Note: the PDK is modified. The flow below ran on ASAP7 with modified .lib files, in which the cells' delays, pin capacitances and power were randomly rescaled. The results are therefore not those of the original ASAP7. The other PDK files (.lef, .gds, wire RC) are unchanged.

**src/rtl/eth_switch_pkg.sv**
```systemverilog
// Shared types and sizing constants for the Ethernet switch datapath blocks.
// The egress arbiter and the fabric scheduler both pull their defaults from here.
package eth_switch_pkg;

  localparam int NUM_OF_PORTS       = 4;
  localparam int RXTX_DATA_SIZE     = 32;
  localparam int RXTXCTRL_BITS_SIZE = 4;
  localparam int FIFO_DEPTH         = 2048;
  localparam int IFG_CYC            = 3;
  localparam int ARB_TIMEOUT        = FIFO_DEPTH;

  typedef enum logic [1:0] {ARB_IDLE, ARB_SEND, ARB_GAP} ARB_STATE_t;

  // Width of a counter that must hold 0..max_val without wrapping (never 0 bits).
  function automatic int cnt_width(input int max_val);
    return (max_val < 1) ? 1 : $clog2(max_val + 1);
  endfunction

endpackage

```
**src/rtl/rr_picker.sv**
```systemverilog
// Combinational round-robin picker: first set request at or above rr_ptr, with wrap.
// Kept standalone so the fabric scheduler can share it.
module rr_picker
  import eth_switch_pkg::*;
#(
  parameter int N  = NUM_OF_PORTS,
  parameter int PW = (N > 1) ? $clog2(N) : 1
) (
  input  logic [N-1:0]  req,
  input  logic [PW-1:0] rr_ptr,
  output logic [N-1:0]  pick,
  output logic [PW-1:0] pick_idx,
  output logic          pick_valid
);

  // One spare bit so rr_ptr + k never overflows before the explicit wrap.
  logic [PW:0] pos;

  always_comb begin
    pick       = '0;
    pick_idx   = '0;
    pick_valid = 1'b0;
    pos        = '0;
    for (int k = 0; k < N; k++) begin
      pos = {1'b0, rr_ptr} + (PW+1)'(k);
      if (pos >= (PW+1)'(N)) pos = pos - (PW+1)'(N);
      if (!pick_valid && req[pos[PW-1:0]]) begin
        pick_valid = 1'b1;
        pick_idx   = pos[PW-1:0];
      end
    end
    if (pick_valid) pick[pick_idx] = 1'b1;
  end

endmodule

```
**src/rtl/eth_out_arbiter.sv**
```systemverilog
// Per-egress-port packet scheduler: packet-granular round-robin over NUM_PORTS queues,
// with an inter-frame gap after every packet and a stall watchdog that truncates dead packets.
module eth_out_arbiter
  import eth_switch_pkg::*;
#(
  parameter int NUM_PORTS   = NUM_OF_PORTS,
  parameter int DATA_W      = RXTX_DATA_SIZE,
  parameter int CTRL_W      = RXTXCTRL_BITS_SIZE,
  parameter int IFG_CYC     = eth_switch_pkg::IFG_CYC,
  parameter int TIMEOUT_CYC = ARB_TIMEOUT
) (
  input  logic                        clk,
  input  logic                        rst_n,
  input  logic [NUM_PORTS-1:0]        req,
  input  logic [NUM_PORTS-1:0]        in_valid,
  input  logic [NUM_PORTS-1:0]        in_last,
  input  logic [NUM_PORTS*DATA_W-1:0] in_data,
  input  logic [NUM_PORTS*CTRL_W-1:0] in_ctrl,
  output logic [NUM_PORTS-1:0]        in_ready,
  output logic                        out_valid,
  output logic                        out_last,
  output logic [DATA_W-1:0]           out_data,
  output logic [CTRL_W-1:0]           out_ctrl,
  input  logic                        out_ready,
  output logic [NUM_PORTS-1:0]        gnt,
  output logic                        busy,
  output logic                        abort
);

  localparam int PW       = (NUM_PORTS > 1) ? $clog2(NUM_PORTS) : 1;
  localparam int IW       = cnt_width(IFG_CYC);
  localparam int WW       = cnt_width(TIMEOUT_CYC - 1);
  localparam int IFG_LOAD = (IFG_CYC > 0) ? IFG_CYC - 1 : 0;
  localparam int WD_MAX   = (TIMEOUT_CYC > 0) ? TIMEOUT_CYC - 1 : 0;

  ARB_STATE_t state_q, state_d;
  logic [NUM_PORTS-1:0] gnt_q, gnt_d;
  logic [PW-1:0]        idx_q, idx_d;
  logic [PW-1:0]        rr_q, rr_d;
  logic [IW-1:0]        ifg_q, ifg_d;
  logic [WW-1:0]        wd_q, wd_d;

  logic [NUM_PORTS-1:0] pick;
  logic [PW-1:0]        pick_idx;
  logic                 pick_valid;

  logic                 send_st;
  logic                 sel_valid, sel_last;
  logic [DATA_W-1:0]    sel_data;
  logic [CTRL_W-1:0]    sel_ctrl;
  logic                 xfer, timeout, release_pkt;
  logic [PW-1:0]        rr_next;

  rr_picker #(.N(NUM_PORTS), .PW(PW)) u_picker (
    .req        (req),
    .rr_ptr     (rr_q),
    .pick       (pick),
    .pick_idx   (pick_idx),
    .pick_valid (pick_valid)
  );

  always_ff @(posedge clk or negedge rst_n) begin
    if (!rst_n) begin
      state_q <= ARB_IDLE;
      gnt_q   <= '0;
      idx_q   <= '0;
      rr_q    <= '0;
      ifg_q   <= '0;
      wd_q    <= '0;
    end else begin
      state_q <= state_d;
      gnt_q   <= gnt_d;
      idx_q   <= idx_d;
      rr_q    <= rr_d;
      ifg_q   <= ifg_d;
      wd_q    <= wd_d;
    end
  end

  // AND-OR mux on the one-hot grant; yields all zeros whenever nothing is granted.
  always_comb begin
    sel_valid = 1'b0;
    sel_last  = 1'b0;
    sel_data  = '0;
    sel_ctrl  = '0;
    for (int i = 0; i < NUM_PORTS; i++) begin
      if (gnt_q[i]) begin
        sel_valid = sel_valid | in_valid[i];
        sel_last  = sel_last  | in_last[i];
        sel_data  = sel_data  | in_data[i*DATA_W +: DATA_W];
        sel_ctrl  = sel_ctrl  | in_ctrl[i*CTRL_W +: CTRL_W];
      end
    end
  end

  assign send_st     = (state_q == ARB_SEND);
  assign xfer        = send_st & sel_valid & out_ready;
  assign timeout     = send_st & ~sel_valid & (wd_q == WW'(WD_MAX));
  assign release_pkt = (xfer & sel_last) | timeout;
  assign rr_next     = (idx_q == PW'(NUM_PORTS - 1)) ? '0 : idx_q + 1'b1;

  always_comb begin
    state_d = state_q;
    case (state_q)
      ARB_IDLE: if (pick_valid) state_d = ARB_SEND;
      ARB_SEND: if (release_pkt) state_d = (IFG_CYC == 0) ? ARB_IDLE : ARB_GAP;
      ARB_GAP:  if (ifg_q == '0) state_d = ARB_IDLE;
      default:  state_d = ARB_IDLE;
    endcase
  end

  always_comb begin
    gnt_d = gnt_q;
    idx_d = idx_q;
    rr_d  = rr_q;
    ifg_d = ifg_q;
    wd_d  = '0;
    case (state_q)
      ARB_IDLE: begin
        if (pick_valid) begin
          gnt_d = pick;
          idx_d = pick_idx;
        end
      end
      ARB_SEND: begin
        if (release_pkt) begin
          gnt_d = '0;
          rr_d  = rr_next;
          ifg_d = IW'(IFG_LOAD);
        end else if (!sel_valid) begin
          // Only cycles with no beat offered count; backpressure from out_ready does not.
          wd_d = (wd_q == WW'(WD_MAX)) ? wd_q : wd_q + 1'b1;
        end
      end
      ARB_GAP: begin
        if (ifg_q != '0) ifg_d = ifg_q - 1'b1;
      end
      default: gnt_d = '0;
    endcase
  end

  assign gnt       = gnt_q;
  assign busy      = (state_q != ARB_IDLE);
  assign abort     = timeout;
  assign out_valid = send_st & sel_valid;
  assign out_last  = send_st & sel_valid & sel_last;
  assign out_data  = sel_data;
  assign out_ctrl  = sel_ctrl;
  assign in_ready  = gnt_q & {NUM_PORTS{out_ready & send_st}};

endmodule

```
**config.mk**
```make
export PLATFORM = asap7
export DESIGN_NAME = eth_out_arbiter
export DESIGN_NICKNAME = d
export VERILOG_FILES = /design/src/rtl/eth_switch_pkg.sv /design/src/rtl/rr_picker.sv /design/src/rtl/eth_out_arbiter.sv
export SDC_FILE = /design/constraint.sdc
export NUM_CORES = 1
export LEC_CHECK = 0
export BUFFER_PORTS_ARGS = -buffer_cell BUFx2_ASAP7_75t_R
export CAP_MARGIN = 20
export CORE_MARGIN = 1.2
export CORE_UTILIZATION = 45
export CORNER = TC
export CTS_BUF_LIST = BUFx4_ASAP7_75t_R BUFx8_ASAP7_75t_R
export DETAILED_ROUTE_END_ITERATION = 8
export PLACE_DENSITY = 0.9
export SYNTH_ARGS = -nofsm -noshare
export SYNTH_HDL_FRONTEND = slang
export SYNTH_SLANG_ARGS = --single-unit
export TC_NLDM_LIB_FILES = /design/modified/asap7sc7p5t_AO_RVT_TT_nldm_211120.lib /design/modified/asap7sc7p5t_INVBUF_RVT_TT_nldm_220122.lib /design/modified/asap7sc7p5t_OA_RVT_TT_nldm_211120.lib /design/modified/asap7sc7p5t_SIMPLE_RVT_TT_nldm_211120.lib /design/modified/asap7sc7p5t_SEQ_RVT_TT_nldm_220123.lib
```
**constraint.sdc**
```tcl
# times in ps, capacitances in fF
create_clock -name clk -period 1110 [get_ports clk]
set_clock_uncertainty 5 [all_clocks]
set_input_delay 0 -clock clk [delete_from_list [all_inputs] [get_ports clk]]
set_output_delay 0 -clock clk [all_outputs]
set_load 0.5 [all_outputs]
```
**asap7_excerpts/config.mk**
```make
# Excerpt of asap7/config.mk
# A value set with ?= is a default, which the design's own settings replace.
export DONT_USE_CELLS          = *x1p*_ASAP7* *xp*_ASAP7*
export DONT_USE_CELLS          += SDF* ICG*
export PLACE_DENSITY ?= 0.60
export MIN_ROUTING_LAYER       ?= M2
export MIN_CLK_ROUTING_LAYER   ?= M4
export MAX_ROUTING_LAYER       ?= M7
```
**asap7_excerpts/tech.lef**
```lef
# Excerpt of asap7/lef/asap7_tech_1x_201209.lef
LAYER M1
  TYPE ROUTING ;
  DIRECTION VERTICAL ;
  PITCH 0.036 ;
  WIDTH 0.018 ;
END M1
LAYER M2
  TYPE ROUTING ;
  DIRECTION HORIZONTAL ;
  WIDTH 0.018 ;
  PITCH 0.045 0.036 ;
END M2
LAYER M3
  TYPE ROUTING ;
  DIRECTION VERTICAL ;
  PITCH 0.036 ;
  WIDTH 0.018 ;
END M3
LAYER M4
  TYPE ROUTING ;
  DIRECTION HORIZONTAL ;
  PITCH 0.048 ;
  WIDTH 0.024 ;
END M4
LAYER M5
  TYPE ROUTING ;
  DIRECTION VERTICAL ;
  PITCH 0.048 ;
  WIDTH 0.024 ;
END M5
LAYER M6
  TYPE ROUTING ;
  DIRECTION HORIZONTAL ;
  PITCH 0.064 ;
  WIDTH 0.032 ;
END M6
LAYER M7
  TYPE ROUTING ;
  DIRECTION VERTICAL ;
  PITCH 0.064 ;
  WIDTH 0.032 ;
  TYPE ROUTING ;
  DIRECTION VERTICAL ;
END M7
# Excerpt of asap7/lef/asap7sc7p5t_28_R_1x_220121a.lef
SITE asap7sc7p5t
  CLASS CORE ;
  SIZE 0.054 BY 0.270 ;
END asap7sc7p5t
```
**asap7_excerpts/setRC.tcl**
```tcl
# Excerpt of asap7/setRC.tcl
# Resistance in kohm and capacitance in fF, per um of wire. Final timing uses extracted values instead.
set_layer_rc -layer M2 -resistance 4.62311E-02 -capacitance 1.84542E-01
set_layer_rc -layer M3 -resistance 3.63251E-02 -capacitance 1.53955E-01
set_layer_rc -layer M4 -resistance 2.03083E-02 -capacitance 1.89434E-01
set_layer_rc -layer M5 -resistance 1.93005E-02 -capacitance 1.71593E-01
set_layer_rc -layer M6 -resistance 1.18619E-02 -capacitance 1.76146E-01
set_layer_rc -layer M7 -resistance 1.25311E-02 -capacitance 1.47030E-01
set_wire_rc -signal -resistance 3.23151E-02 -capacitance 1.73323E-01
set_wire_rc -clock -resistance 5.13971E-02 -capacitance 1.44549E-01
```
**asap7_excerpts/modified/cells.lib**
```liberty
/* Modified .lib (not the original ASAP7 values) */
/* Excerpt of the modified library that the flow read. Cells: for some kinds of gate, the type with
   the most instances after synthesis of run 1. It also covers part of the worst setup path after
   layout of run 1. Some of that path's arcs have their delay table, with only the index points near
   the path's slews and loads. Further tables are examples, with their first few index points only.
   Units and nominal conditions, the same in each file, are given once. Everything else is left out.
   */
/* /design/modified/asap7sc7p5t_AO_RVT_TT_nldm_211120.lib (modified) */
library (asap7sc7p5t_AO_RVT_TT_nldm_211120) {
  delay_model : table_lookup;
  capacitive_load_unit (1,ff);
  leakage_power_unit : "1pW";
  time_unit : "1ps";
  voltage_unit : "1V";
  nom_voltage : 0.7;
  lu_table_template (delay_template_7x7_x1) {
    variable_1 : input_net_transition;
    variable_2 : total_output_net_capacitance;
  }
  power_lut_template (power_template_7x7_x1) {
    variable_1 : input_transition_time;
    variable_2 : total_output_net_capacitance;
  }
  cell (AO221x1_ASAP7_75t_R) {
    area : 0.1458;
    leakage_power () {
      value : 42.9459;
    }
    pin (Y) {
      direction : output;
      function : "(A1 * A2) + (B1 * B2) + (C)";
      timing () {
        related_pin : "A1";
        timing_sense : positive_unate;
        timing_type : combinational;
        cell_rise (delay_template_7x7_x1) {
          index_1 ("5, 10");
          index_2 ("0.72, 1.44");
          values ( \
            "27.8763, 32.0192", \
            "29.4449, 33.5841" \
          );
        }
      }
      internal_power () {
        related_pin : "C";
        when : "(!A1 * !A2 * !B1 * !B2)";
        rise_power (power_template_7x7_x1) {
          index_1 ("5, 10, 20");
          index_2 ("0.72, 1.44");
          values ( \
            "0.103976, 0.108156", \
            "0.101477, 0.105479", \
            "0.0966183, 0.0994592" \
          );
        }
      }
    }
    pin (A1) {
      direction : input;
      capacitance : 0.552135;
    }
    pin (A2) {
      direction : input;
      capacitance : 0.511999;
    }
    pin (B1) {
      direction : input;
      capacitance : 0.605868;
    }
    pin (B2) {
      direction : input;
      capacitance : 0.567396;
    }
    pin (C) {
      direction : input;
      capacitance : 0.56354;
    }
  }
}
/* /design/modified/asap7sc7p5t_INVBUF_RVT_TT_nldm_220122.lib (modified) */
library (asap7sc7p5t_INVBUF_RVT_TT_nldm_211120) {
  lu_table_template (delay_template_7x7_x1) {
    variable_1 : input_net_transition;
    variable_2 : total_output_net_capacitance;
  }
  cell (BUFx2_ASAP7_75t_R) {
    area : 0.0729;
    leakage_power () {
      value : 95.4982;
    }
    pin (Y) {
      direction : output;
      function : "A";
      timing () {
        related_pin : "A";
        timing_sense : positive_unate;
        timing_type : combinational;
        cell_rise (delay_template_7x7_x1) {
          index_1 ("5, 10, 20");
          index_2 ("1.44, 2.88");
          values ( \
            "28.6223, 34.2261", \
            "31.6268, 37.1129", \
            "37.0869, 42.6101" \
          );
        }
      }
    }
    pin (A) {
      direction : input;
      capacitance : 0.678534;
    }
  }
  cell (INVx1_ASAP7_75t_R) {
    area : 0.04374;
    leakage_power () {
      value : 37.3459;
    }
    pin (Y) {
      direction : output;
      function : "!A";
      timing () {
        related_pin : "A";
        timing_sense : negative_unate;
        timing_type : combinational;
        cell_rise (delay_template_7x7_x1) {
          index_1 ("5, 10, 20");
          index_2 ("0.72, 1.44");
          values ( \
            "10.4298, 14.8603", \
            "13.136, 17.54", \
            "17.5057, 23.0556" \
          );
        }
      }
    }
    pin (A) {
      direction : input;
      capacitance : 0.855501;
    }
  }
}
/* /design/modified/asap7sc7p5t_OA_RVT_TT_nldm_211120.lib (modified) */
library (asap7sc7p5t_OA_RVT_TT_nldm_211120) {
  lu_table_template (delay_template_7x7_x1) {
    variable_1 : input_net_transition;
    variable_2 : total_output_net_capacitance;
  }
  cell (OA211x2_ASAP7_75t_R) {
    area : 0.11664;
    leakage_power () {
      value : 57.0406;
    }
    pin (Y) {
      direction : output;
      function : "(A1 * B * C) + (A2 * B * C)";
      timing () {
        related_pin : "A2";
        timing_sense : positive_unate;
        timing_type : combinational;
        cell_fall (delay_template_7x7_x1) {
          index_1 ("40, 80, 160");
          index_2 ("1.44, 2.88");
          values ( \
            "78.9644, 86.2281", \
            "99.127, 106.763", \
            "127.423, 135.683" \
          );
        }
      }
    }
    pin (A1) {
      direction : input;
      capacitance : 0.507616;
    }
    pin (A2) {
      direction : input;
      capacitance : 0.537584;
    }
    pin (B) {
      direction : input;
      capacitance : 0.409564;
    }
    pin (C) {
      direction : input;
      capacitance : 0.420632;
    }
  }
}
/* /design/modified/asap7sc7p5t_SIMPLE_RVT_TT_nldm_211120.lib (modified) */
library (asap7sc7p5t_SIMPLE_RVT_TT_nldm_211120) {
  lu_table_template (delay_template_7x7_x1) {
    variable_1 : input_net_transition;
    variable_2 : total_output_net_capacitance;
  }
  power_lut_template (power_template_7x7_x1) {
    variable_1 : input_transition_time;
    variable_2 : total_output_net_capacitance;
  }
  cell (AND2x2_ASAP7_75t_R) {
    area : 0.08748;
    leakage_power () {
      value : 61.4123;
    }
    pin (Y) {
      direction : output;
      function : "(A * B)";
      timing () {
        related_pin : "A";
        timing_sense : positive_unate;
        timing_type : combinational;
        cell_rise (delay_template_7x7_x1) {
          index_1 ("5, 10, 20");
          index_2 ("1.44, 2.88, 5.76");
          values ( \
            "31.787, 37.6485, 47.8323", \
            "33.7684, 39.6122, 49.8353", \
            "37.5448, 43.3786, 53.5755" \
          );
        }
      }
      internal_power () {
        related_pin : "B";
        rise_power (power_template_7x7_x1) {
          index_1 ("5, 10, 20");
          index_2 ("1.44, 2.88");
          values ( \
            "0.210116, 0.219629", \
            "0.206058, 0.215466", \
            "0.198748, 0.204208" \
          );
        }
      }
    }
    pin (A) {
      direction : input;
      capacitance : 0.488159;
    }
    pin (B) {
      direction : input;
      capacitance : 0.531585;
    }
  }
  cell (NAND2x1_ASAP7_75t_R) {
    area : 0.08748;
    leakage_power () {
      value : 35.5818;
    }
    pin (Y) {
      direction : output;
      function : "(!A) + (!B)";
      timing () {
        related_pin : "A";
        timing_sense : negative_unate;
        timing_type : combinational;
        cell_rise (delay_template_7x7_x1) {
          index_1 ("5, 10, 20");
          index_2 ("0.72, 1.44");
          values ( \
            "15.877, 20.4122", \
            "18.5015, 23.1856", \
            "24.0986, 28.6944" \
          );
        }
      }
    }
    pin (A) {
      direction : input;
      capacitance : 0.990183;
    }
    pin (B) {
      direction : input;
      capacitance : 0.990331;
    }
  }
  cell (NOR2x1_ASAP7_75t_R) {
    area : 0.08748;
    leakage_power () {
      value : 54.9821;
    }
    pin (Y) {
      direction : output;
      function : "(!A * !B)";
      timing () {
        related_pin : "A";
        timing_sense : negative_unate;
        timing_type : combinational;
        cell_rise (delay_template_7x7_x1) {
          index_1 ("5, 10, 20");
          index_2 ("0.72, 1.44");
          values ( \
            "10.5406, 13.727", \
            "12.2483, 15.4599", \
            "14.9596, 18.5332" \
          );
        }
      }
    }
    pin (A) {
      direction : input;
      capacitance : 1.1816;
    }
    pin (B) {
      direction : input;
      capacitance : 1.20027;
    }
  }
  cell (OR2x2_ASAP7_75t_R) {
    area : 0.08748;
    pin (Y) {
      direction : output;
      function : "(A) + (B)";
      timing () {
        related_pin : "B";
        timing_sense : positive_unate;
        timing_type : combinational;
        cell_fall (delay_template_7x7_x1) {
          index_1 ("10, 20, 40, 80");
          index_2 ("1.44, 2.88, 5.76");
          values ( \
            "46.7515, 53.3937, 64.4408", \
            "53.0041, 59.6474, 70.7039", \
            "64.5362, 71.2793, 82.392", \
            "80.8107, 87.8548, 99.3185" \
          );
        }
      }
    }
    pin (A) {
      direction : input;
      capacitance : 0.552322;
    }
    pin (B) {
      direction : input;
      capacitance : 0.567633;
    }
  }
  cell (OR4x1_ASAP7_75t_R) {
    area : 0.10206;
    leakage_power () {
      value : 32.866;
    }
    pin (Y) {
      direction : output;
      function : "(A) + (B) + (C) + (D)";
    }
    pin (A) {
      direction : input;
      capacitance : 0.649831;
    }
    pin (B) {
      direction : input;
      capacitance : 0.601522;
    }
    pin (C) {
      direction : input;
      capacitance : 0.597077;
    }
    pin (D) {
      direction : input;
      capacitance : 0.618283;
    }
  }
  cell (OR5x1_ASAP7_75t_R) {
    area : 0.11664;
    pin (Y) {
      direction : output;
      function : "(A) + (B) + (C) + (D) + (E)";
      timing () {
        related_pin : "A";
        timing_sense : positive_unate;
        timing_type : combinational;
        cell_fall (delay_template_7x7_x1) {
          index_1 ("40, 80, 160");
          index_2 ("1.44, 2.88, 5.76");
          values ( \
            "95.9091, 109.947, 133.305", \
            "113.917, 128.252, 151.653", \
            "139.763, 154.138, 177.617" \
          );
        }
      }
    }
    pin (A) {
      direction : input;
      capacitance : 0.56316;
    }
    pin (B) {
      direction : input;
      capacitance : 0.511937;
    }
    pin (C) {
      direction : input;
      capacitance : 0.510127;
    }
    pin (D) {
      direction : input;
      capacitance : 0.510813;
    }
    pin (E) {
      direction : input;
      capacitance : 0.551479;
    }
  }
  cell (TIEHIx1_ASAP7_75t_R) {
    area : 0.04374;
    leakage_power () {
      value : 0.57871;
    }
    pin (H) {
      direction : output;
      function : "1";
    }
  }
  cell (XOR2x2_ASAP7_75t_R) {
    area : 0.16038;
    leakage_power () {
      value : 107.683;
    }
    pin (Y) {
      direction : output;
      function : "(A * !B) + (!A * B)";
      timing () {
        related_pin : "A";
        timing_sense : positive_unate;
        timing_type : combinational;
        when : "!B";
        cell_rise (delay_template_7x7_x1) {
          index_1 ("5, 10");
          index_2 ("1.44, 2.88, 5.76");
          values ( \
            "29.7885, 34.8405, 43.4988", \
            "31.3485, 36.397, 45.0552" \
          );
        }
      }
    }
    pin (A) {
      direction : input;
      capacitance : 1.0958;
    }
    pin (B) {
      direction : input;
      capacitance : 1.15672;
    }
  }
}
/* /design/modified/asap7sc7p5t_SEQ_RVT_TT_nldm_220123.lib (modified) */
library (asap7sc7p5t_SEQ_RVT_TT_nldm_220123) {
  lu_table_template (delay_template_7x7) {
    variable_1 : input_net_transition;
    variable_2 : total_output_net_capacitance;
  }
  power_lut_template (passive_power_template_7x1) {
    variable_1 : input_transition_time;
  }
  cell (DFFASRHQNx1_ASAP7_75t_R) {
    area : 0.37908;
    leakage_power () {
      value : 173.133;
    }
    pin (QN) {
      direction : output;
      function : "IQN";
      timing () {
        related_pin : "CLK";
        timing_sense : non_unate;
        timing_type : rising_edge;
        cell_fall (delay_template_7x7) {
          index_1 ("40, 80");
          index_2 ("2.88, 5.76, 11.52");
          values ( \
            "136.454, 159.966, 197.831", \
            "150.841, 174.359, 212.23" \
          );
        }
      }
    }
    pin (CLK) {
      direction : input;
      capacitance : 0.592511;
      internal_power () {
        when : "(!D * !RESETN * !SETN * !QN)";
        rise_power (passive_power_template_7x1) {
          index_1 ("5, 10, 20");
          values ( \
            "0.483295, 0.478035, 0.469203" \
          );
        }
      }
    }
    pin (D) {
      direction : input;
      capacitance : 0.718949;
    }
    pin (RESETN) {
      direction : input;
      capacitance : 0.946931;
    }
    pin (SETN) {
      direction : input;
      capacitance : 1.3817;
    }
    ff (IQN,IQNN) {
      clear : "!SETN";
      clocked_on : "CLK";
      next_state : "!D";
      preset : "!RESETN";
    }
  }
}
```
# results with the modified .lib
; ---- Word level (Yosys, flattened, before mapping)
; Index checks and enable logic that the tools add are counted.
[word_totals]
reg_bits = 23
input_bits = 159
wordCells = 127
[op_classes]
n_mux = 52
addsub = 10
bitwise = 23
n_reduce_logical = 17
n_lt_le_gt_ge = 10
eq_ne = 9
[ops]
columns = cell, count
row1 = $mux 32, 4
row2 = $or 32x32->32, 3
row3 = $mux 11, 4
row4 = $mux 2, 13
row5 = $mux 4, 6
row6 = $mux 1, 17
row7 = $lt 2x3->1 const B, 5
row8 = $or 4x4->4, 3
row9 = $pmux 4 s3, 1
row10 = $add 11x1->11 const B, 1
row11 = $eq 11x11->1 const B, 1
row12 = $sub 2x1->2 const B, 5
row13 = $ge 3x3->1 const B, 3
row14 = $reduce_and 3->1, 3
row15 = $bmux 1 s2, 4
row16 = $and 1x1->1, 7
row17 = $or 1x1->1, 7
row18 = $add 2x2->3 const B, 2
row19 = $ne 2x2->1 const B, 3
row20 = $pmux 2 s3, 1
row21 = $reduce_bool 2->1, 3
row22 = $and 4x4->4, 1
row23 = $eq 2x2->1 const B, 2
row24 = $logic_and 1x1->1, 4
row25 = other kinds (13), 18

; ---- Depth between registers and ports, before layout
; Gate-level depths: netlist of run 1.
[depth]
depth_word = 20
depth_mapped = 6
ltp_nobuf = 5

; ---- Cells and area by module
; A second synthesis of run 1 with hierarchy kept.
[hier_totals]
hier_cells = 235
area_unflattened_um2 = 31.784
[modules_own_cells]
columns = module, area_per_inst_um2, seq_area_each_um2, cells_per_inst, n_inst
row1 = eth_out_arbiter, 28.941, 8.719, 204, 1
row2 = rr_picker, 2.843, 0.000, 31, 1

; ---- Least setup slack after synthesis of run 1
; Ideal clock, no wire load.
[synth_path]
path_type = register -> register
start = reg wd_q[0]
end = reg state_q[0]
slack_ps = 443.2
arrival_time_ps = 648.1
stages_incl_launch_ff = 7
cell_sequence = DFFASRHQNx1 > OR5x1 > OR4x1 > OR4x1 > BUFx6f > OA211x2 > OR2x2
[synth_via]
elab_chain_cells = 5
[synth_rtl]
columns = item, line_no
row1 = "start, declared", eth_out_arbiter.sv:41  ; logic [WW-1:0] wd_q, wd_d;
row2 = "start signal, assigned", eth_out_arbiter.sv:76  ; wd_q <= wd_d;
row3 = $eq 11x11->1, eth_out_arbiter.sv:98  ; assign timeout = send_st & ~sel_valid & (wd_q == WW'(WD_MAX));
row4 = $and 1x1->1, eth_out_arbiter.sv:98
row5 = $or 1x1->1, eth_out_arbiter.sv:99  ; assign release_pkt = (xfer & sel_last) | timeout;
row6 = $ne 2x1->1 (no line), --
row7 = $reduce_and 3->1 (no line), --
row8 = "end signal, assigned", eth_out_arbiter.sv:71  ; state_q <= state_d;
row9 = "end, declared", eth_out_arbiter.sv:36  ; ARB_STATE_t state_q, state_d;
; No other way between the ends.
; A chain may end at the register's enable or synchronous reset.

; ---- Worst setup path after layout of run 1
; Ends and elaborated chain as after synthesis.

; ---- The excerpt's cells in the synthesized netlist of run 1
[synth_cell_usage]
columns = lib_cell, count, area_um2
row1 = AO221x1, 40, 5.832
row2 = DFFASRHQNx1, 23, 8.719
row3 = AND2x2, 17, 1.487
row4 = BUFx2, 17, 1.239
row5 = INVx1, 16, 0.700
row6 = NAND2x1, 9, 0.787
row7 = NOR2x1, 7, 0.612
row8 = XOR2x2, 4, 0.642
row9 = OA211x2, 4, 0.467
row10 = OR4x1, 4, 0.408
row11 = OR2x2, 3, 0.262
row12 = OR5x1, 1, 0.117
row13 = TIEHIx1, 1, 0.044
row14 = types not in the excerpt (15), 81, 9.521
row15 = all cells, 227, 30.837

; ---- Slew, load and delay along the final worst setup path of run 1
; Loads are pin plus wire capacitance. Wire resistance can move a delay away from a plain table lookup.
[layout_path_start]
path_type = register -> register
launch_clock_arrival_ps = 93.5
[layout_arcs]
columns = lib_cell, arc, edges, wire_delay_in_ps, input_transition_ps, output_load_fF, arc_delay_ps, out_arrival_ps
row1 = DFFASRHQNx1, CLK -> QN, rise -> fall, 0.0, 42.6, 4.72, 152.2, 245.8
row2 = OR5x1, A -> Y, fall -> fall, 0.3, 92.0, 3.27, 135.1, 381.2
row3 = OR4x1, D -> Y, fall -> fall, 0.6, 70.3, 4.28, 122.1, 503.8
row4 = OR4x1, D -> Y, fall -> fall, 0.3, 78.7, 7.76, 148.5, 652.7
row5 = OA211x2, A2 -> Y, fall -> fall, 1.1, 124.5, 2.65, 121.5, 775.3
row6 = OR2x2, B -> Y, fall -> fall, 0.2, 39.9, 1.06, 62.7, 838.2
[layout_capture]
arrival_time_ps = 838.3
required_ps = 1198.2
slack_ps = 359.9

# results with the modified .lib
==> impl_results.md, run 1 <==
- Outcome: finished, final reports clean
- Routed via count: 3,698
- Fin cells: 511
- Unrepaired setup endpoints after global routing: no
- Design area: 48.4 sq um
- # DRC: 0
- Synthesis Warnings: 1
- Iter 0 DRT Violations: 172
- Core Util, Final: 72.8%
- CP required: 1198 ps
- Area growth syn-to-layout: 56.9%
- Critical path cell sequence: OR5x1, OR4x1, OR4x1, OA211x2, OR2x2
- Drt via density: 7.24
- Leakage: 0.0196 uW
- First-pass GRT wire length: 1760 um
- WL M2: 368 um
- Setup TNS: 0 ps
- Std-Cell Rows: 30
- Critical Path Slowest Stage Cell: DFFASRHQNx1
- Die height: 10.7 um
- Port buffer count: 206
- Final Critical Period: 750 ps
- Reg2reg path depth: 5
- Fmax: 1.33 GHz
- Depth of the CTS H-tree: 1
- Most used cell, CP: OR4x1
- DIE AREA: 114 sq um
- Hold depth: 5
- Final hold violations: 0
- Synth cell types: 28
- Gate Count Post-Synth: 227
- Post-CTS sizing: 0
- Ant diodes: 0
- Pwr Density: 5280 nW/um^2
- Measured slew at the worst slew-check pin: 229 ps
- Post-synth top area cell: DFFASRHQNx1
- GP Congestion: 0.564
- Share of the synthesized area in the top cell type: 28.3%
- M4 WL: 220 um
- Area of the mapped netlist: 30.8 sq um
- Pins Over Slew Limit: 0
- Critical Path AT: 838 ps
- Share of cells above drive strength 1: 56.8%
- Slew margin rel.: 28.3%
- Layout Nets: 611
- Initial core utilization: 46.4%
- Vias in the first global route: 3,438
- Root Driver: BUFx4
- Total gr overflow: 0
- Max Root-Sink Buffers: 2
- CTS Buf Count: 3
- Post-DR wirelength/cell: 2.38 um
- M4 Use GR: 5.45%
- Largest net degree at the start of global routing: 43
- Max Fanout on Critical Path: 10
- Setup Viol. Count Final: 0
- Drt first pass iters: 4
- Routed Antenna Nets: 0
- GRT Util Overall: 12.1%
- Critical path depth in cells: 5
- HPWL Detailed: 1000 um
- Ports: 207
- Total Power: 256 uW
- Max incr delay on CP: 152 ps
- CTS tree: built
- Critical path capture point type: flip-flop
- Final wirelength: 1220 um
- Die W: 10.7 um
- Placed Cells: 497
- Gr busiest metal: M2
- M3 usage: 22.8%
- VDD IR-drop max: 1650 uV
- Max cap viols: 0
- Core area: 66.5 sq um
- Synth top area cells: DFFASRHQNx1 28%, AO221x1 19%, AO22x1 15%
- Seq cells post-synth: 23
- Later-pin clock latency in the skew report: 96 ps
- Sequential fraction of the synthesis area: 28.3%
- Bufs and invs on worst path: 0
- Avg Cell Area, Syn: 0.136 sq um
- Routed length on M3: 495 um
- Placed inst area: 47.2 sq um
- Worst setup path class: flip-flop to flip-flop
- Clk sinks: 23
- Critical path startpoint category: flip-flop
- Clock slew at reported path FFs: 45 ps
- Worst Hold Class: input port to flip-flop
- Delay-heaviest family, CP: simple AND/OR/NAND/NOR gates
- Final period utilization: 67.6%
- Grt M2 use: 25.6%
final timing paths:
check / slack (ps) / from / to
worst min-delay path: 2 / in_last[3] / state_q[1]$_DFFE_PN0P_
max in group asynchronous: 1021 / rst_n / wd_q[0]$_DFF_PN0_
min in group asynchronous: 27 / rst_n / idx_q[1]$_DFFE_PN0P_
worst min register to register: 118 / ifg_q[1]$_DFFE_PN0P_ / ifg_q[1]$_DFFE_PN0P_
worst max register to register: 360 / wd_q[0]$_DFF_PN0_ / state_q[0]$_DFFE_PN0P_
worst max-delay path: 360 / wd_q[0]$_DFF_PN0_ / state_q[0]$_DFFE_PN0P_
metrics by stage:
step	setup WS (ps)	hold slack, ps
2_1_floorplan	443	-42.0
3_3_place_gp	382	17.3
3_5_place_dp	370	18.6
4_1_cts	361	0.543
5_1_grt	339	3.95
6_report	360	2.48
cell usage after synthesis:
cell type and number:
AO32x1 1, AOI21x1 1, NOR2x1 7, OA22x2 1, NAND3x1 1, AND2x2 17, AOI221x1 1, AOI22x1 4
OR2x2 3, AO21x1 11, OR3x1 3, NOR3x1 1, OA21x2 3, AND4x1 2, OR4x1 4, TIEHIx1 1
BUFx6f 1, XOR2x2 4, BUFx2 17, AO22x1 36, DFFASRHQNx1 23, INVx1 16, AO221x1 40, OAI21x1 4
AND3x1 11, OA211x2 4, OR5x1 1, NAND2x1 9
power by group:
group	internal, uW	total (uW)	switching, uW
Sequential	50.8	59.0	8.17
Combinational	108	177	68.4
Clock	11.6	19.8	8.23
tightest hold or removal path, stage by stage:
cell and delay [ps]:
BUFx2 26, AOI22x1 16, AO221x1 41, OAI21x1 31, AO21x1 27
cell families after synthesis:
family	after synthesis	synth area share, %
simple gates	59	17.6
xor+xnor	4	2.08
compound gates	106	45.2
buf+inv	34	6.76
flops	23	28.3
other cells	1	0.142
metal layers:
layer	part of all wire (%)	up-vias
M1	-	1336
M2	30	1824
M3	41	421
M4	18	117
M5	11	0
M6	0	0
M7	0	-
what timing repair did:
action                                 CTS  global route
endpoints found under the hold margin   29             0
setup endpoints to repair                0             0
setup buffers                            0             0
hold buffers                            10             0
state kept, by name, indices dropped and copies added, names as in the netlist:
| signal | cells |
|---|---|
| idx_q | 2 |
| wd_q | 11 |
| state_q | 2 |
| ifg_q | 2 |
| gnt | 4 |
| rr_q | 2 |
final cells by class:
| cell class | count | area (sq um) |
|---|---|---|
| multi-input cells | 169 | 20.0 |
| repair buffers | 216 | 15.7 |
| clock buffers | 4 | 0.408 |
| inverters | 16 | 0.758 |
| well taps | 60 | 1.75 |
| flip-flops and latches | 23 | 8.72 |
| fillers | 365 | 18.1 |
| tie cells | 23 | 1.01 |
cell usage in the layout (no fill, tap or decap):
| cell type | count |
|---|---|
| AOI21x1 | 1 |
| OA21x2 | 3 |
| BUFx2 | 216 |
| OR5x1 | 1 |
| NAND3x1 | 1 |
| AO32x1 | 1 |
| DFFASRHQNx1 | 23 |
| OR2x2 | 3 |
| OAI21x1 | 4 |
| AO22x1 | 36 |
| BUFx4 | 4 |
| OR4x1 | 4 |
| XOR2x2 | 4 |
| AND2x2 | 17 |
| NAND2x1 | 9 |
| NOR2x1 | 7 |
| OA22x2 | 1 |
| AOI221x1 | 1 |
| NOR3x1 | 1 |
| AO21x1 | 11 |
| OR3x1 | 3 |
| TIEHIx1 | 23 |
| AND3x1 | 11 |
| INVx2 | 4 |
| AOI22x1 | 4 |
| INVx1 | 12 |
| OA211x2 | 4 |
| AND4x1 | 2 |
| AO221x1 | 40 |
Power figures use the tool's default switching activity.
==> inputs of run 2 (changes only) <==
--- a/config.mk
+++ b/config.mk
@@ -8,11 +8,11 @@
 export BUFFER_PORTS_ARGS = -buffer_cell BUFx2_ASAP7_75t_R
 export CAP_MARGIN = 20
 export CORE_MARGIN = 1.2
-export CORE_UTILIZATION = 45
+export CORE_UTILIZATION = 38
 export CORNER = TC
 export CTS_BUF_LIST = BUFx4_ASAP7_75t_R BUFx8_ASAP7_75t_R
 export DETAILED_ROUTE_END_ITERATION = 8
-export PLACE_DENSITY = 0.9
+export PLACE_DENSITY = 0.81
 export SYNTH_ARGS = -nofsm -noshare
 export SYNTH_HDL_FRONTEND = slang
 export SYNTH_SLANG_ARGS = --single-unit
==> constraint.sdc (replaced) <==
# times in ps, capacitances in fF
create_clock -name clk -period 638 [get_ports clk]
set_clock_uncertainty 5 [all_clocks]
set_input_delay 0 -clock clk [delete_from_list [all_inputs] [get_ports clk]]
set_output_delay 0 -clock clk [all_outputs]
set_load 0.5 [all_outputs]
# results with the modified .lib
==> run 2 against run 1 <==
Compared with the run above: the run now ends with negative setup slack unresolved; final area grew 2.7%; non-clock buffer count rose by 13; combinational power grew 82%; critical path type is now flip-flop to output pin; critical path depth grew 1; register-to-register slack got worse by 360 ps; global-route usage down 1.3 points.
==> impl_results.md, run 2 (synthesis results as in run 1) <==
- Die W: 11.4 um
- Layout Nets: 624
- Initial core utilization: 39.8%
- Depth of the CTS H-tree: 1
- Fmax: 1.53 GHz
- HPWL Detailed: 1020 um
- Area growth syn-to-layout: 61.0%
- Final period utilization: 102%
- Later-pin clock latency in the skew report: 97 ps
- Pins Over Slew Limit: 0
- First-pass GRT wire length: 1860 um
- Setup slack after layout: -13.8 ps
- Unrepaired setup endpoints after global routing: yes
- Max cap viols: 0
- Max reg flops: 11
- Internal power: 305 uW
- Clk sinks: 23
- Root Driver: BUFx4
- Failing checks: negative setup slack
- Critical Path AT: 647 ps
- Port buffer count: 206
- Final hold violations: 0
- Final hold slack: 0.245 ps
- Worst setup path class: flip-flop to output pin
- VDD IR-drop max: 2400 uV
- Reg2reg path depth: 7
- Die height: 11.4 um
- Placed Cells: 512
- CP required: 633 ps
- M4 WL: 196 um
- Clock slew at reported path FFs: 49 ps
- Slew margin rel.: 36.8%
- # fillers: 444
- Ports: 207
- Largest net degree at the start of global routing: 41
- Ant diodes: 0
- Placed inst area: 48.3 sq um
- Design area: 49.7 sq um
- Worst Hold Class: input port to flip-flop
- Switch Pwr: 150 uW
- Outcome: complete, but fails checks
- Logic pwr share: 70.8%
- Pwr Density: 9160 nW/um^2
- Core Util, Final: 64.1%
- Drt via density: 7.09
- GRT Util Overall: 10.8%
- Measured slew at the worst slew-check pin: 202 ps
- Worst R2R Setup Slack: 0.4 ps
- Reg2reg end: rr_q[1]$_DFFE_PN0P_
- GP Congestion: 0.582
- Core area: 77.4 sq um
- Post-DR wirelength/cell: 2.30 um
- CTS Buf Count: 3
- Final Critical Period: 652 ps
- Net Sw Frac: 33.0%
- Routed Antenna Nets: 0
- Hold Path Sink: idx_q[0]$_DFFE_PN0P_
- CTS tree: built
- Setup crit start: wd_q[1]$_DFF_PN0_
- Routed length on M3: 526 um
- Commonest non-fill, non-tap cell in the layout: BUFx2
- Final wirelength: 1220 um
- Top layer in use: M5
- Max Root-Sink Buffers: 2
- Hold Crit Start: req[0]
- # DRC: 0
- Most frequent cells in the layout: 215 x BUFx2, 40 x AO221x1, 36 x AO22x1
- Routed via count: 3,741
- Vias in the first global route: 3,446
- R2R Path Start: wd_q[1]$_DFF_PN0_
- WL M2: 388 um
- Leakage: 0.0213 uW
- Std-Cell Rows: 32
- Total Power: 455 uW
- Total gr overflow: 0
- Critical path startpoint category: flip-flop
- DIE AREA: 130 sq um
- Share of cells above drive strength 1: 58.0%
- Setup Viol. Count Final: 1
- Max Fanout on Critical Path: 4
- Clk network pwr share: 7.0%
- Critical path capture point type: output pin
- Reg with most FFs: wd_q
- Iter 0 DRT Violations: 200
- Hold depth: 4
- Flop pwr share: 22.2%
- Drt first pass iters: 4
- Fin cells: 528
## run 2: final cells by class
| type | count | area [sq um] | area share (%) |
|---|---|---|---|
| clock inverter | 1 | 0.0583 | 0.117 |
| tie | 23 | 1.01 | 2.03 |
| sequential | 23 | 8.72 | 17.6 |
| clock buffer | 3 | 0.306 | 0.617 |
| timing repair buffer | 229 | 17.0 | 34.1 |
| inverter | 16 | 0.758 | 1.53 |
| multi-input combinational | 169 | 20.0 | 40.3 |
| tap | 64 | 1.87 | 3.76 |
## run 2: timing repair
action	in CTS	in global routing
endpoints found under the setup margin	1	4
endpoints found under the hold margin	28	0
resized for setup	1	0
hold buffers	10	0
setup buffers	2	0
pin swaps	3	1
## run 2: worst max-delay path by stage
| stage | end | slack [ps] | depth (start not counted) |
|---|---|---|---|
| after floorplan | state_q[0]$_DFFE_PN0P_ | -29 | 6 |
| after global placement | gnt[0]$_DFFE_PN0P_ | 30 | 6 |
| after detailed placement | gnt[0]$_DFFE_PN0P_ | 23 | 6 |
| after CTS | abort | -11 | 6 |
| after global routing | abort | -28 | 6 |
| final | abort | -14 | 6 |
## run 2: power by group through the flow
stage          clock network (uW)  registers, uW  logic, uW
4_1_cts                      31.7            101        323
3_5_place_dp                    0            103        317
3_3_place_gp                    0            103        315
6_report                     31.8            101        322
5_1_grt                      33.1            102        336
2_1_floorplan                   0            103        189
## run 2: metal layers
metal  track usage (%)  up-vias
M7                   0        -
M3                20.0      384
M4                5.05      110
M6                   0        0
M5                5.22        0
M2                22.9     1885
M1                   -     1362
## run 2: per-stage QoR
step / setup TNS [ps] / setup slack, ps
after floorplan: -65.3 / -28.6
after global placement: 0 / 30.1
after detailed placement: 0 / 22.7
after CTS: -10.6 / -10.6
after global routing: -67.4 / -28.2
final: -13.8 / -13.8
## run 2: worst max-delay path: stages, from the launching register on
cell and delay [ps]:
DFFASRHQNx1 125, OR5x1 115, OR4x1 93, OR4x1 103, BUFx3 61, NOR2x1 17, BUFx3 34
==> inputs of run 3 (changes only) <==
--- a/config.mk
+++ b/config.mk
@@ -8,11 +8,11 @@
 export BUFFER_PORTS_ARGS = -buffer_cell BUFx2_ASAP7_75t_R
 export CAP_MARGIN = 20
 export CORE_MARGIN = 1.2
-export CORE_UTILIZATION = 38
+export CORE_UTILIZATION = 35
 export CORNER = TC
 export CTS_BUF_LIST = BUFx4_ASAP7_75t_R BUFx8_ASAP7_75t_R
 export DETAILED_ROUTE_END_ITERATION = 8
-export PLACE_DENSITY = 0.81
+export PLACE_DENSITY = 0.76
 export SYNTH_ARGS = -nofsm -noshare
 export SYNTH_HDL_FRONTEND = slang
 export SYNTH_SLANG_ARGS = --single-unit
# results with the modified .lib
==> run 3 against run 2 <==
Compared with the run above: the run still ends with negative setup slack unresolved; core utilization shrank 5.8 points; final cell count up 1.5%; non-clock buffer count is 4 higher; clock power about the same; total power increased by 0.45%; sequential share of layout area shrank 0.14 points; count of clock-buffer cells in the layout is the same; setup slack improved by 9.8 ps; register-to-register slack better by 6 ps; critical path type unchanged; largest cell class unchanged; largest power group unchanged.
==> impl_results.md, run 3 (synthesis results as in run 1) <==
- Total gr overflow: 0
- Commonest non-fill, non-tap cell in the layout: BUFx2
- VDD IR-drop max: 2810 uV
- Root Driver: BUFx4
- GP Congestion: 0.562
- Ports: 207
- Initial core utilization: 36.0%
- First-pass GRT wire length: 1760 um
- HPWL Detailed: 992 um
- Later-pin clock latency in the skew report: 97 ps
- Setup Viol. Count Final: 1
- Max reg flops: 11
- Final wirelength: 1200 um
- Routed via count: 3,673
- Delay-heaviest family, CP: simple AND/OR/NAND/NOR gates
- Drt first pass iters: 4
- Routed Antenna Nets: 0
- Final period utilization: 101%
- Pwr Density: 9130 nW/um^2
- Area growth syn-to-layout: 62.3%
- Critical path cell sequence: OR5x1, OR4x1, OR4x1, BUFx3, NOR2x1, BUFx3
- Largest net degree at the start of global routing: 41
- Depth of the CTS H-tree: 1
- # fillers: 479
- Max incr delay on CP: 126 ps
- # DRC: 0
- Max Fanout on Critical Path: 5
- CTS Buf Count: 3
- Setup slack after layout: -4.00 ps
- Bufs and invs on worst path: 2
- Iter 0 DRT Violations: 139
- Drt via density: 6.85
- Final Critical Period: 642 ps
- Worst Hold Class: input port to flip-flop
- Placed inst area: 48.3 sq um
- GRT Util Overall: 9.73%
- Final hold violations: 0
- Measured slew at the worst slew-check pin: 200 ps
- Worst setup path class: flip-flop to output pin
- Reg with most FFs: wd_q
- Die W: 11.8 um
- Die height: 11.8 um
- CP required: 633 ps
- Hold Crit Start: req[0]
- Failing checks: negative setup slack
- Clock slew at reported path FFs: 49 ps
- Critical Path Slowest Stage Cell: DFFASRHQNx1
- Core Util, Final: 58.4%
- Unrepaired setup endpoints after global routing: yes
- Pins Over Slew Limit: 0
- Std-Cell Rows: 34
- Setup crit start: wd_q[3]$_DFF_PN0_
- Post-DR wirelength/cell: 2.23 um
- Total Power: 457 uW
- Most frequent cells in the layout: 216 x BUFx2, 40 x AO221x1, 36 x AO22x1
- DIE AREA: 139 sq um
- CTS tree: built
- Slew margin rel.: 37.4%
- Max Root-Sink Buffers: 2
- Fmax: 1.56 GHz
- Ant diodes: 0
- Critical Path AT: 637 ps
- Core area: 85.8 sq um
- Leakage: 0.0216 uW
- Port buffer count: 206
- Share of cells above drive strength 1: 58.3%
- Critical path capture point type: output pin
- Outcome: complete, but fails checks
- Critical path startpoint category: flip-flop
- Max cap viols: 0
- Layout Nets: 628
- R2R Path Start: wd_q[1]$_DFF_PN0_
- Clk sinks: 23
- Design area: 50.1 sq um
- Vias in the first global route: 3,435
## run 3: cell types whose count changed in the layout (fill, tap and decap cells not counted)
cell / previous run / this run
BUFx6f: 1 / 0
BUFx2: 215 / 216
BUFx3: 13 / 17
## run 3: per-stage QoR
step	setup TNS [ps]	hold slack, ps	setup slack (ps)	instances
4_1_cts	0	1.93	1.14	535
2_1_floorplan	-65.3	-42.0	-28.6	249
5_1_grt	-49.5	4.55	-20.9	536
3_5_place_dp	0	20.7	21.3	515
6_report	-4.00	4.17	-4.00	536
3_3_place_gp	0	19.8	34.7	515
## run 3: layout make-up
| type | count | area (sq um) | area share [%] |
|---|---|---|---|
| Tie cell | 23 | 1.01 | 2.01 |
| Clock buffer | 3 | 0.306 | 0.612 |
| Tap cell | 68 | 1.98 | 3.96 |
| Sequential cell | 23 | 8.72 | 17.4 |
| Clock inverter | 1 | 0.0583 | 0.117 |
| Multi-Input combinational cell | 169 | 20.0 | 39.9 |
| Timing Repair Buffer | 233 | 17.2 | 34.4 |
| Inverter | 16 | 0.758 | 1.51 |
## run 3: per-layer routing
metal,global-route usage [%],wire (um),part of all wire (%)
M5,3.71,101,8.4
M4,3.99,198,17
M2,21.7,394,33
M6,0,0,0
M3,18.3,501,42
M7,0,0,0
## run 3: what timing repair did
action / in CTS / in global routing
hold endpoints to repair: 29 / 0
endpoints found under the setup margin: 1 / 4
pin swaps: 3 / 4
setup buffers: 5 / 1
hold buffers: 11 / 0
resized for setup: 0 / 1
## run 3: worst register-to-register path, stage by stage (launching register included)
cell and delay [ps]:
DFFASRHQNx1 125, OR5x1 113, OR4x1 97, OR4x1 98, BUFx3 58, BUFx3 43
OAI21x1 38, AO21x1 32
## run 3: power breakdown
| part | internal, uW | switching (uW) |
|---|---|---|
| registers | 88.4 | 12.3 |
| clock network | 15.9 | 15.9 |
| logic | 202 | 123 |
## run 3: worst paths after layout
kind	endpoint	cells past startpoint	slack, ps
min	gnt[2]$_DFFE_PN0P_	5	4
max reg2reg	rr_q[0]$_DFFE_PN0P_	7	6
min in group asynchronous	rr_q[1]$_DFFE_PN0P_	5	25
max in group asynchronous	wd_q[7]$_DFF_PN0_	5	550
max	abort	6	-4
min reg2reg	ifg_q[1]$_DFFE_PN0P_	2	120
